<file path="src/rtl/mem_responder.sv">
// Main-memory responder for the snoopy MSI bus: serves BusRd/BusRdX after a fixed latency,
// absorbs flush writebacks and stays silent when a cache supplies the line cache-to-cache.
module mem_responder #(
    parameter int unsigned NUM_LINES       = 2,
    parameter int unsigned CACHE_LINE_SIZE = 128,
    parameter int unsigned MEM_LATENCY     = 3,
    localparam int unsigned ADDR_SIZE      = NUM_LINES
) (
    input  logic                       clk_i,
    input  logic                       rst_i,
    input  logic [1:0]                 bus_msg_i,
    input  logic [ADDR_SIZE-1:0]       addr_i,
    input  logic [1:0]                 owner_i,
    input  logic                       flush_i,
    input  logic [CACHE_LINE_SIZE-1:0] flush_data_i,
    output logic [CACHE_LINE_SIZE-1:0] data_o,
    output logic                       data_valid_o,
    output logic [1:0]                 data_dst_o,
    output logic                       busy_o,
    output logic                       err_o
);

    localparam logic [1:0] MsgRd   = 2'b01;
    localparam logic [1:0] MsgRdX  = 2'b10;
    localparam logic [1:0] MsgUpgr = 2'b11;
    localparam logic [3:0] LatLoad = 4'(MEM_LATENCY - 1);

    typedef enum logic [1:0] {StIdle, StWait, StResp} state_e;

    state_e                     state_q;
    logic [3:0]                 cnt_q;
    logic [ADDR_SIZE-1:0]       addr_q;
    logic [1:0]                 owner_q;
    logic [CACHE_LINE_SIZE-1:0] data_q;
    logic                       valid_q;
    logic [1:0]                 dst_q;
    logic                       busy_q;
    logic                       err_q;
    logic [CACHE_LINE_SIZE-1:0] mem_q [NUM_LINES];

    logic [31:0]                addr_ext;
    logic                       addr_ok;
    logic                       is_read;
    logic                       rd_req;
    logic                       rd_accept;
    logic                       wr_en;
    logic                       err_set;
    logic                       fwd;
    logic [CACHE_LINE_SIZE-1:0] mem_rd;

    assign addr_ext = 32'(addr_i);

    always_comb begin
        addr_ok   = addr_ext < NUM_LINES;
        is_read   = (bus_msg_i == MsgRd) || (bus_msg_i == MsgRdX);
        rd_req    = is_read && !flush_i;
        rd_accept = rd_req && !busy_q && addr_ok;
        wr_en     = flush_i && (bus_msg_i != MsgUpgr) && addr_ok;
        err_set   = (flush_i && (bus_msg_i == MsgUpgr))
                  || (flush_i && (bus_msg_i != MsgUpgr) && !addr_ok)
                  || (rd_req && (busy_q || !addr_ok));
        // A write landing on the response edge must be seen by that response.
        fwd       = wr_en && (addr_i == addr_q);
    end

    always_comb begin
        mem_rd = '0;
        for (int unsigned k = 0; k < NUM_LINES; k++) begin
            if (addr_q == ADDR_SIZE'(k)) begin
                mem_rd = mem_q[k];
            end
        end
    end

    always_ff @(posedge clk_i or posedge rst_i) begin
        if (rst_i) begin
            for (int unsigned k = 0; k < NUM_LINES; k++) begin
                mem_q[k] <= CACHE_LINE_SIZE'(k);
            end
        end else if (wr_en) begin
            for (int unsigned k = 0; k < NUM_LINES; k++) begin
                if (addr_i == ADDR_SIZE'(k)) begin
                    mem_q[k] <= flush_data_i;
                end
            end
        end
    end

    always_ff @(posedge clk_i or posedge rst_i) begin
        if (rst_i) begin
            state_q <= StIdle;
            cnt_q   <= '0;
            addr_q  <= '0;
            owner_q <= '0;
            data_q  <= '0;
            valid_q <= 1'b0;
            dst_q   <= '0;
            busy_q  <= 1'b0;
            err_q   <= 1'b0;
        end else begin
            if (err_set) begin
                err_q <= 1'b1;
            end
            unique case (state_q)
                StIdle: begin
                    valid_q <= 1'b0;
                    data_q  <= '0;
                    if (rd_accept) begin
                        state_q <= StWait;
                        cnt_q   <= LatLoad;
                        addr_q  <= addr_i;
                        owner_q <= owner_i;
                        busy_q  <= 1'b1;
                    end
                end
                StWait: begin
                    if (cnt_q == 4'd0) begin
                        state_q <= StResp;
                        data_q  <= fwd ? flush_data_i : mem_rd;
                        valid_q <= 1'b1;
                        dst_q   <= owner_q;
                    end else begin
                        cnt_q <= cnt_q - 4'd1;
                    end
                end
                StResp: begin
                    state_q <= StIdle;
                    valid_q <= 1'b0;
                    data_q  <= '0;
                    busy_q  <= 1'b0;
                end
                default: begin
                    state_q <= StIdle;
                end
            endcase
        end
    end

    assign data_o       = data_q;
    assign data_valid_o = valid_q;
    assign data_dst_o   = dst_q;
    assign busy_o       = busy_q;
    assign err_o        = err_q;

endmodule

</file>
<file path="config.mk">
export PLATFORM = asap7
export DESIGN_NAME = mem_responder
export DESIGN_NICKNAME = d
export VERILOG_FILES = /design/src/rtl/mem_responder.sv
export SDC_FILE = /design/constraint.sdc
export NUM_CORES = 1
export LEC_CHECK = 0
export BUFFER_PORTS_ARGS = -buffer_cell BUFx2_ASAP7_75t_R
export CORE_MARGIN = 1
export CORE_UTILIZATION = 40
export CORNER = TC
export CTS_CLUSTER_SIZE = 25
export DETAILED_ROUTE_END_ITERATION = 6
export PLACE_DENSITY = 0.56
export SYNTH_ARGS = -nofsm -noshare
export SYNTH_HDL_FRONTEND = slang
export SYNTH_SLANG_ARGS = --single-unit
</file>
<file path="constraint.sdc">
# times in ps, capacitances in fF
create_clock -name clk_i -period 4780 [get_ports clk_i]
set_input_delay 717 -clock clk_i [delete_from_list [all_inputs] [get_ports clk_i]]
set_output_delay 717 -clock clk_i [all_outputs]
set_load 2 [all_outputs]
</file>
# Word-level counts from Yosys, hierarchy flattened
# Index checks and enable logic that the tools add are counted.
[classes]
n_addsub = 1
mul = 0
div_mod_pow = 0
magnitude_cmp = 1
n_eq_ne = 12
n_shift = 0
muxes = 15
bitwise = 0
reduce_logical = 32
[ops]
columns = ["cell", "count"]
rows = [
  ["$mux W128", 4],
  ["$pmux W128 S2", 1],
  ["$reduce_and A2 Y1", 7],
  ["$logic_and A1 B1 Y1", 9],
  ["$eq A2 B1 Y1 const B", 4],
  ["$mux W4", 2],
  ["$ne A2 B2 Y1 const B", 4],
  ["$pmux W4 S2", 1],
  ["$eq A2 B2 Y1 const B", 3],
  ["$logic_not A2 Y1", 3],
  ["$reduce_bool A2 Y1", 3],
  ["$logic_not A4 Y1", 1],
  ["$logic_or A1 B1 Y1", 4],
  ["$mux W2", 2],
  ["$pmux W1 S2", 2],
  ["$pmux W2 S2", 1],
  ["$sub A4 B1 Y4 const B", 1],
  ["$logic_not A1 Y1", 3],
  ["$reduce_and A3 Y1", 1],
  ["$eq A2 B2 Y1", 1],
  ["$lt A2 B2 Y1 const B", 1],
  ["$mux W1", 2],
  ["$reduce_or A2 Y1", 1],
]
[word_totals]
ff_bits = 399
latchBits = 0
mem_bits_rw = 0
mem_bits_ro = 0
input_bits = 137
n_memories = 0

# Depth between registers and ports, before layout
# Gate-level depths: netlist (run 1).
[depth]
depth_word = 7
depth_mapped = 8
ltp_nobuf = 4

# Worst setup path after synthesis (run 1)
# No wires, ideal clock.
[synth_path]
path_kind = "input port to flip-flop"
from = "in bus_msg_i[0]"
to = "reg mem_q[119] (netlist name)"
setup_ps = 18.8
t_arrival_ps = 901.9
path_slack_ps = 3859.3
cell_stages = 7
n_path_buf = 3
path_cell_list = "AND2x2 OR4x1 BUFx2 BUFx2 BUFx2 NAND2x1 OA21x2"
[synth_via]
elab_chain_len = 4
[synth_rtl]
columns = ["item", "line_no", "rtl"]
rows = [
  ["from (decl)", "11", "input logic [1:0] bus_msg_i,"],
  ["$ne A2 B2 Y1", "58", "wr_en = flush_i && (bus_msg_i != MsgUpgr) && addr_ok;"],
  ["$logic_and A1 B1 Y1 (2 in series)", "58", ""],
  ["$reduce_and A2 Y1 (no line)", "-", ""],
  ["to (signal, indexed assignment)", "78", "mem_q[k] <= CACHE_LINE_SIZE'(k);"],
  ["to (signal, indexed assignment)", "83", "mem_q[k] <= flush_data_i;"],
  ["to (decl)", "39", "logic [CACHE_LINE_SIZE-1:0] mem_q [NUM_LINES];"],
]
# Every way passes these cells.
# A chain may end at the register's enable or synchronous reset.

# Worst setup path in the final report (run 1)
[layout_path]
from = "in bus_msg_i[0]"
to = "reg mem_q[222] (netlist name)"
# Same word-level chain as after synthesis.

==> reports/results.ini, run 1 <==
[critical_path]
cpLargestDelayFamily=buffers and inverters
cp.buffers_inverters=4
r2r_slack_ps=4205
required_ps=4852
endpoint_kind=flop
crit_type=in -> reg
critical_path.most_common_cell=BUFx3
r2r_cells=7
cp_slowest_stage_delay_ps=104
worstPathCellList=BUFx2, AND2x2, OR4x1, BUFx3, BUFx3, BUFx3, NAND2x1, OA21x2
crit_path_start_kind=input port
worstPathArrival_ps=1227
cp_slowest_cell=BUFx3
cp_max_fo=71
r2r_start=addr_q[0]
r2r-end=data_o[32]

[grt]
grt_overflow=0
track_usage=0.0929
grt_pass1_wl_mm=10.6
grt_pass1_vias=19800
grt_max_degree=138

[floorplanning]
chipWidth_um=29.4
start_util=0.402
pin_count=270
dieArea_um2=862
core_um2=745
die_h_um=29.4
row_count=101

[clocking]
cts_setup_buffers=0
path_clk_slew_ps=17
insertion_delay_ps=97
cts_max_level=1
cts_buffers=24
cts_tree=done
cts_resized=0
clock_path_buffers=3
cts-root-buf=BUFx8
hold_buffers=0
cts.sinks=399

[layout]
diodes=0
fillCellCount=3807
area_growth_pct=14.9
nets=2857
layout-drive-gt1-share=0.234

[synth]
postSynthRegisterBits=399
synth_area_um2=299
yosysWarnings=1
avgSynthCellArea_um2=0.138
async_reset_ff_frac=1.00
synth.top_cell.area_share=0.505
synth-seq-area-share=0.505
synth_top_cell_by_area=DFFASRHQNx1
ys_top_cells_by_area=DFFASRHQNx1 (51%), OA21x2 (9.0%), NAND2x1 (7.7%), NOR2x1 (7.5%), AND4x1 (4.4%)
synth_common_cells=DFFASRHQNx1 (399), INVx1 (272), NAND2x1 (264), OA21x2 (263), NOR2x1 (257)
yosysMostFrequentCell=DFFASRHQNx1
synthCells=2175
synth_ff_type=DFFASRHQNx1
synth_cell_types=26

[route]
drt_iter0_drc=475
drc=0
drt_wl_total_mm=6.82
postRouteAntennaNets=0
dr.pass1.iters=4
wire_per_inst_um=2.28
via_count=21100
viasPerCell=7.05

[worst_hold_path]
hold_path.class=reg -> reg
worstHoldStart=cnt_q[3]
hold_path_depth=1
hold_end=cnt_q[3]

[timing]
slew_headroom=0.0417
tightest_slew_ps=307
timing.fmax_ghz=0.865
setup_ws_ps=3624
fin_worst_hold_slack_ps=58.5
hold_viol=0
rsz0062_at_grt=no
fin_crit_ps=1156
fin_skew_ps=10.5
setup_viol=0
fin_crit_sh=0.242
slew_violations=0
tns_ps=0

[placed_design]
preCtsSetupSlack_ps=3553
place.gp.congestion=0.531
dp_hpwl_mm=3.94
io_buffer_count=269

[power_and_ir_drop]
power_leakage_nw=238
p_per_area_nw_per_um2=996
max-vdd-ir-drop_v=0.000484

[run]
cap_viol_max_count=0

[status]
outcome=finished, final reports clean

worst max path at each step:
stage / depth (start not counted) / slack (ps) / start / endpoint
after floorplan: 1 / 2551 / rst_i / mem_q[0]
after global placement: 7 / 3564 / flush_i / mem_q[226]
after detailed placement: 7 / 3553 / flush_i / mem_q[223]
after CTS: 7 / 3652 / flush_i / mem_q[220]
after global routing: 7 / 3630 / flush_i / mem_q[219]
final: 8 / 3624 / bus_msg_i[0] / mem_q[222]
cell usage in the layout, fill, tap and decap left out, drive strengths merged, types with 133 or more instances in the layout:
master     instances
DFFASRHQN        399
OA21             263
AND3             133
NOR2             257
AO21             134
TIEHI            399
INV              277
BUF              331
NAND2            264
metrics by stage:
stage	area (um2)	cells	power, W	util
after CTS	343	2987	0.000344	0.460
after floorplan	317	2573	0.000246	-
after detailed placement	333	2945	0.000268	0.447
after global placement	333	2945	0.000267	0.447
final	344	2989	0.000342	0.462
after global routing	344	2989	0.000356	0.462
power by group:
| part | leakage [nW] | internal [W] | switching (W) |
|---|---|---|---|
| registers | 70.1 | 0.000115 | 0.0000180 |
| clock network | 14.6 | 0.0000400 | 0.0000358 |
| logic | 153 | 0.0000627 | 0.0000706 |
| total | 238 | 0.000218 | 0.000124 |
sequential cells by signal (all words and copies together), names as in the netlist, 2 cells and up:
name	count
owner_q	2
cnt_q	4
mem_q	256
data_dst_o	2
addr_q	2
state_q	2
data_o	128
worst register-to-register path: cells and delay by family, from the launching register on:
family,cells,stage delay (ps)
flip-flops,1,66
AND/OR/NAND/NOR,3,111
AO/OA/AOI/OAI,1,29
buffers and inverters,3,360
routing by layer:
metal,GRT usage,vias to the layer above,routed length (um)
M2,0.223,12000,2680
M7,0,-,0
M4,0.0191,217,556
M6,0,0,0
M1,-,7723,-
M5,0.0204,2,229
M3,0.192,1099,3350
kinds of logic (layout without fill, tap and decap cells):
group	Yosys count	count (layout)	share of synthesized area
buffers and inverters	446	609	0.0840
other	1	399	0.000146
and+or+nand+nor	925	925	0.278
AOI/OAI and AO/OA	401	401	0.131
xor gates and xnor gates	3	3	0.00166
DFF	399	399	0.505
final cells by class:
type                       instances  area (um2)  share of cell area
clock buffer                      36        9.08              0.0264
clock inverter                     6       0.700             0.00204
sequential                       399         151               0.440
timing repair buffer             295        23.1              0.0672
tap                              253        7.38              0.0215
multi-input combinational       1329         123               0.358
inverter                         272        11.9              0.0347
tie                              399        17.5              0.0507
No activity file was read; power rests on OpenSTA's default activity.
==> run 2: changes to the inputs <==
- ABC_AREA: not set -> 1
- PLACE_DENSITY: 0.56 -> 0.58
- clock period: 4780 -> 1060 ps (I/O delays scaled with it)
==> run 2 against run 1 <==
Net effect: total power grew to 4.3 times the previous value; utilization is 0.15 points lower; worst setup slack worse by 3000 ps; combinational power grew to 4.9 times the previous value; register-to-register slack worse by 3600 ps; clock-buffer cell count stayed put; hold slack better by 0.76 ps; clock skew is 3.0 ps higher; via count is 1.2% higher; first-iteration DRC count is 29% lower; synthesized area is 5.1% higher; global-route usage is 0.23 points lower; critical path type is now reg -> reg; critical endpoint is now data_o[55].
==> reports/results.ini, run 2 <==
[status]
outcome=finished, final reports clean  ; unchanged

[synth]
async_reset_ff_frac=1.00  ; unchanged
synthCells=2299  ; was 2175
yosysMostFrequentCell=INVx1  ; was DFFASRHQNx1
synth.top_cell.area_share=0.481  ; was 0.505
synth_top_cell_by_area=DFFASRHQNx1  ; unchanged
yosysWarnings=1  ; unchanged
synth_area_um2=315  ; was 299 um2
synth-seq-area-share=0.481  ; was 0.505
postSynthRegisterBits=399  ; unchanged
avgSynthCellArea_um2=0.137  ; was 0.138 um2
synth_ff_type=DFFASRHQNx1  ; unchanged
ys_top_cells_by_area=DFFASRHQNx1 (48%), OAI21x1 (14%), NOR2x1 (7.4%), INVx1 (7.3%), AO21x1 (7.2%)  ; was DFFASRHQNx1 (51%), OA21x2 (9.0%), NAND2x1 (7.7%), NOR2x1 (7.5%), AND4x1 (4.4%)
synth_common_cells=INVx1 (528), DFFASRHQNx1 (399), OAI21x1 (390), NOR2x1 (266), AO21x1 (258)  ; was DFFASRHQNx1 (399), INVx1 (272), NAND2x1 (264), OA21x2 (263), NOR2x1 (257)
synth_cell_types=25  ; was 26

[clocking]
cts_buffers=24  ; unchanged
cts-root-buf=BUFx8  ; unchanged
insertion_delay_ps=98  ; was 97 ps
cts.sinks=399  ; unchanged
cts_resized=0  ; unchanged
cts_max_level=1  ; unchanged
cts_tree=done  ; unchanged
clock_path_buffers=3  ; unchanged
hold_buffers=0  ; unchanged
cts_setup_buffers=0  ; unchanged
path_clk_slew_ps=17  ; about the same

[critical_path]
r2r_start=state_q[0]  ; was addr_q[0]
cp_max_fo=49  ; was 71
worstPathCellList=NOR2x1, BUFx3, BUFx3, OAI21x1, OAI21x1  ; was BUFx2, AND2x2, OR4x1, BUFx3, BUFx3, BUFx3, NAND2x1, OA21x2
crit_type=reg -> reg  ; was in -> reg
critical_path.startpoint=state_q[0]  ; was bus_msg_i[0]
cp.buffers_inverters=2  ; was 4
cp_slowest_cell=BUFx3  ; unchanged
cpLargestDelayFamily=buffers and inverters  ; unchanged
worstPathArrival_ps=543  ; was 1227 ps
r2r_slack_ps=587  ; was 4205 ps
crit_path_start_kind=flop  ; was input port
cp_slowest_stage_delay_ps=106  ; was 104 ps
required_ps=1131  ; was 4852 ps
endpoint_kind=flop  ; unchanged

[layout]
area_growth_pct=13.9  ; was 14.9%
mostFrequentLayoutCells=INVx1 (527), DFFASRHQNx1 (399), TIEHIx1 (399)  ; was DFFASRHQNx1 (399), TIEHIx1 (399), BUFx2 (274)
register_area_um2=151  ; unchanged
top_register=mem_q  ; unchanged
largest_reg_flops=256  ; unchanged
design_area_um2=359  ; was 344 um2
final_common_cell=INVx1
diodes=0  ; unchanged
nets=2998  ; was 2857
layout-drive-gt1-share=0.166  ; was 0.234
fillCellCount=4055  ; was 3807
multiInputGateArea_um2=126  ; was 123 um2

[power_and_ir_drop]
max-vdd-ir-drop_v=0.00240  ; was 0.000484 V
p_per_area_nw_per_um2=4070  ; was 996 nW/um2
power_leakage_nw=240  ; was 238 nW
total_power_w=0.00146  ; was 0.000342 W

[timing]
fin_skew_ps=13.5  ; was 10.5 ps
slew_headroom=0.0676  ; was 0.0417
fin_crit_ps=473
slew_violations=0  ; unchanged
setup_ws_ps=587  ; was 3624 ps
rsz0062_at_grt=no  ; unchanged
tightest_slew_ps=298  ; was 307 ps
fin_worst_hold_slack_ps=59.2  ; was 58.5 ps
fin_crit_sh=0.446
tns_ps=0  ; unchanged
hold_viol=0  ; unchanged
setup_viol=0  ; unchanged
timing.fmax_ghz=2.12

[placed_design]
dp_hpwl_mm=4.16  ; was 3.94 mm
dpl_cell_area_um2=348  ; was 333 um2
preCtsSetupSlack_ps=553  ; was 3553 ps
place.gp.congestion=0.536  ; was 0.531
io_buffer_count=269  ; unchanged

[grt]
grt_pass1_wl_mm=10.7  ; was 10.6 mm
grt_max_degree=156  ; was 138
grt_pass1_vias=20300  ; was 19.8k
track_usage=0.0907  ; was 0.0929
grt_overflow=0  ; unchanged

[route]
viasPerCell=6.80  ; was 7.05
wirelength_m2_mm=2.72  ; was 2.68 mm
drt_wl_total_mm=6.85  ; was 6.82 mm
wire_per_inst_um=2.18  ; was 2.28 um
postRouteAntennaNets=0  ; unchanged
via_count=21300  ; was 21.1k
route.m3.wl_mm=3.45  ; was 3.35 mm
drc=0  ; unchanged
wl_m4_um=492  ; was 556 um
dr.pass1.iters=4  ; unchanged
drt_iter0_drc=339  ; was 475

[floorplanning]
row_count=103  ; was 101
die_h_um=30.1  ; was 29.4 um
pin_count=270  ; unchanged
dieArea_um2=903  ; was 862 um2
start_util=0.404  ; was 0.402
core_um2=779  ; was 745 um2
chipWidth_um=30.1  ; was 29.4 um

[run]
cap_viol_max_count=0  ; unchanged

[worst_hold_path]
hold_path.class=reg -> reg  ; unchanged
worstHoldStart=owner_q[1]  ; was cnt_q[3]

[run 2: final timing paths]
check	end	depth (start not counted)
max in group asynchronous	mem_q[70]	3
hold reg to reg	owner_q[1]	1
setup reg to reg	data_o[55]	5
hold / removal	owner_q[1]	1
min in group asynchronous	data_dst_o[1]	2
setup / recovery	data_o[55]	5
[run 2: cell families (layout without fill, tap and decap cells)]
| group | after synthesis | in the layout | share of synthesized area |
|---|---|---|---|
| flip-flops | 399 | 399 | 0.481 |
| buffers and inverters | 686 | 866 | 0.120 |
| AO/OA/AOI/OAI | 784 | 784 | 0.278 |
| other | 1 | 399 | 0.000139 |
| AND/OR/NAND/NOR | 428 | 428 | 0.120 |
| XOR/XNOR | 1 | 1 | 0.000509 |
[run 2: where the power goes]
group / internal [W] / switching, W / leakage [nW] / total (W)
sequential: 0.000440 / 0.0000267 / 63.6 / 0.000467
combinational: 0.000246 / 0.000402 / 162 / 0.000648
clock: 0.000183 / 0.000162 / 14.8 / 0.000345
total: 0.000869 / 0.000590 / 240 / 0.00146
[run 2: layout make-up]
| class | count | share of cell area |
|---|---|---|
| clock buffer | 36 | 0.0257 |
| clock inverter | 6 | 0.00155 |
| inverter | 530 | 0.0650 |
| multi-input combinational | 1213 | 0.350 |
| sequential | 399 | 0.422 |
| tap | 258 | 0.0210 |
| tie | 399 | 0.0487 |
| timing repair buffer | 294 | 0.0658 |
[run 2: layer usage]
metal	part of all wire	up-vias	GRT usage
M3	0.50	1011	0.191
M1	-	7869	-
M6	0	0	0
M2	0.40	12200	0.220
M5	0.028	0	0.0159
M4	0.072	196	0.0152
M7	0	-	0
[run 2: worst register-to-register path: cells and delay by family, from the launching register on]
kind | cells | stage delay [ps]
buffers and inverters | 2 | 255
AND/OR/NAND/NOR | 1 | 62
flip-flops | 1 | 84
AO/OA/AOI/OAI | 2 | 44
[run 2: metrics by stage]
| step | instances | utilization |
|---|---|---|
| after global placement | 3091 | 0.446 |
| after global routing | 3135 | 0.460 |
| after CTS | 3133 | 0.459 |
| after detailed placement | 3091 | 0.446 |
| final | 3135 | 0.460 |
| after floorplan | 2697 | - |
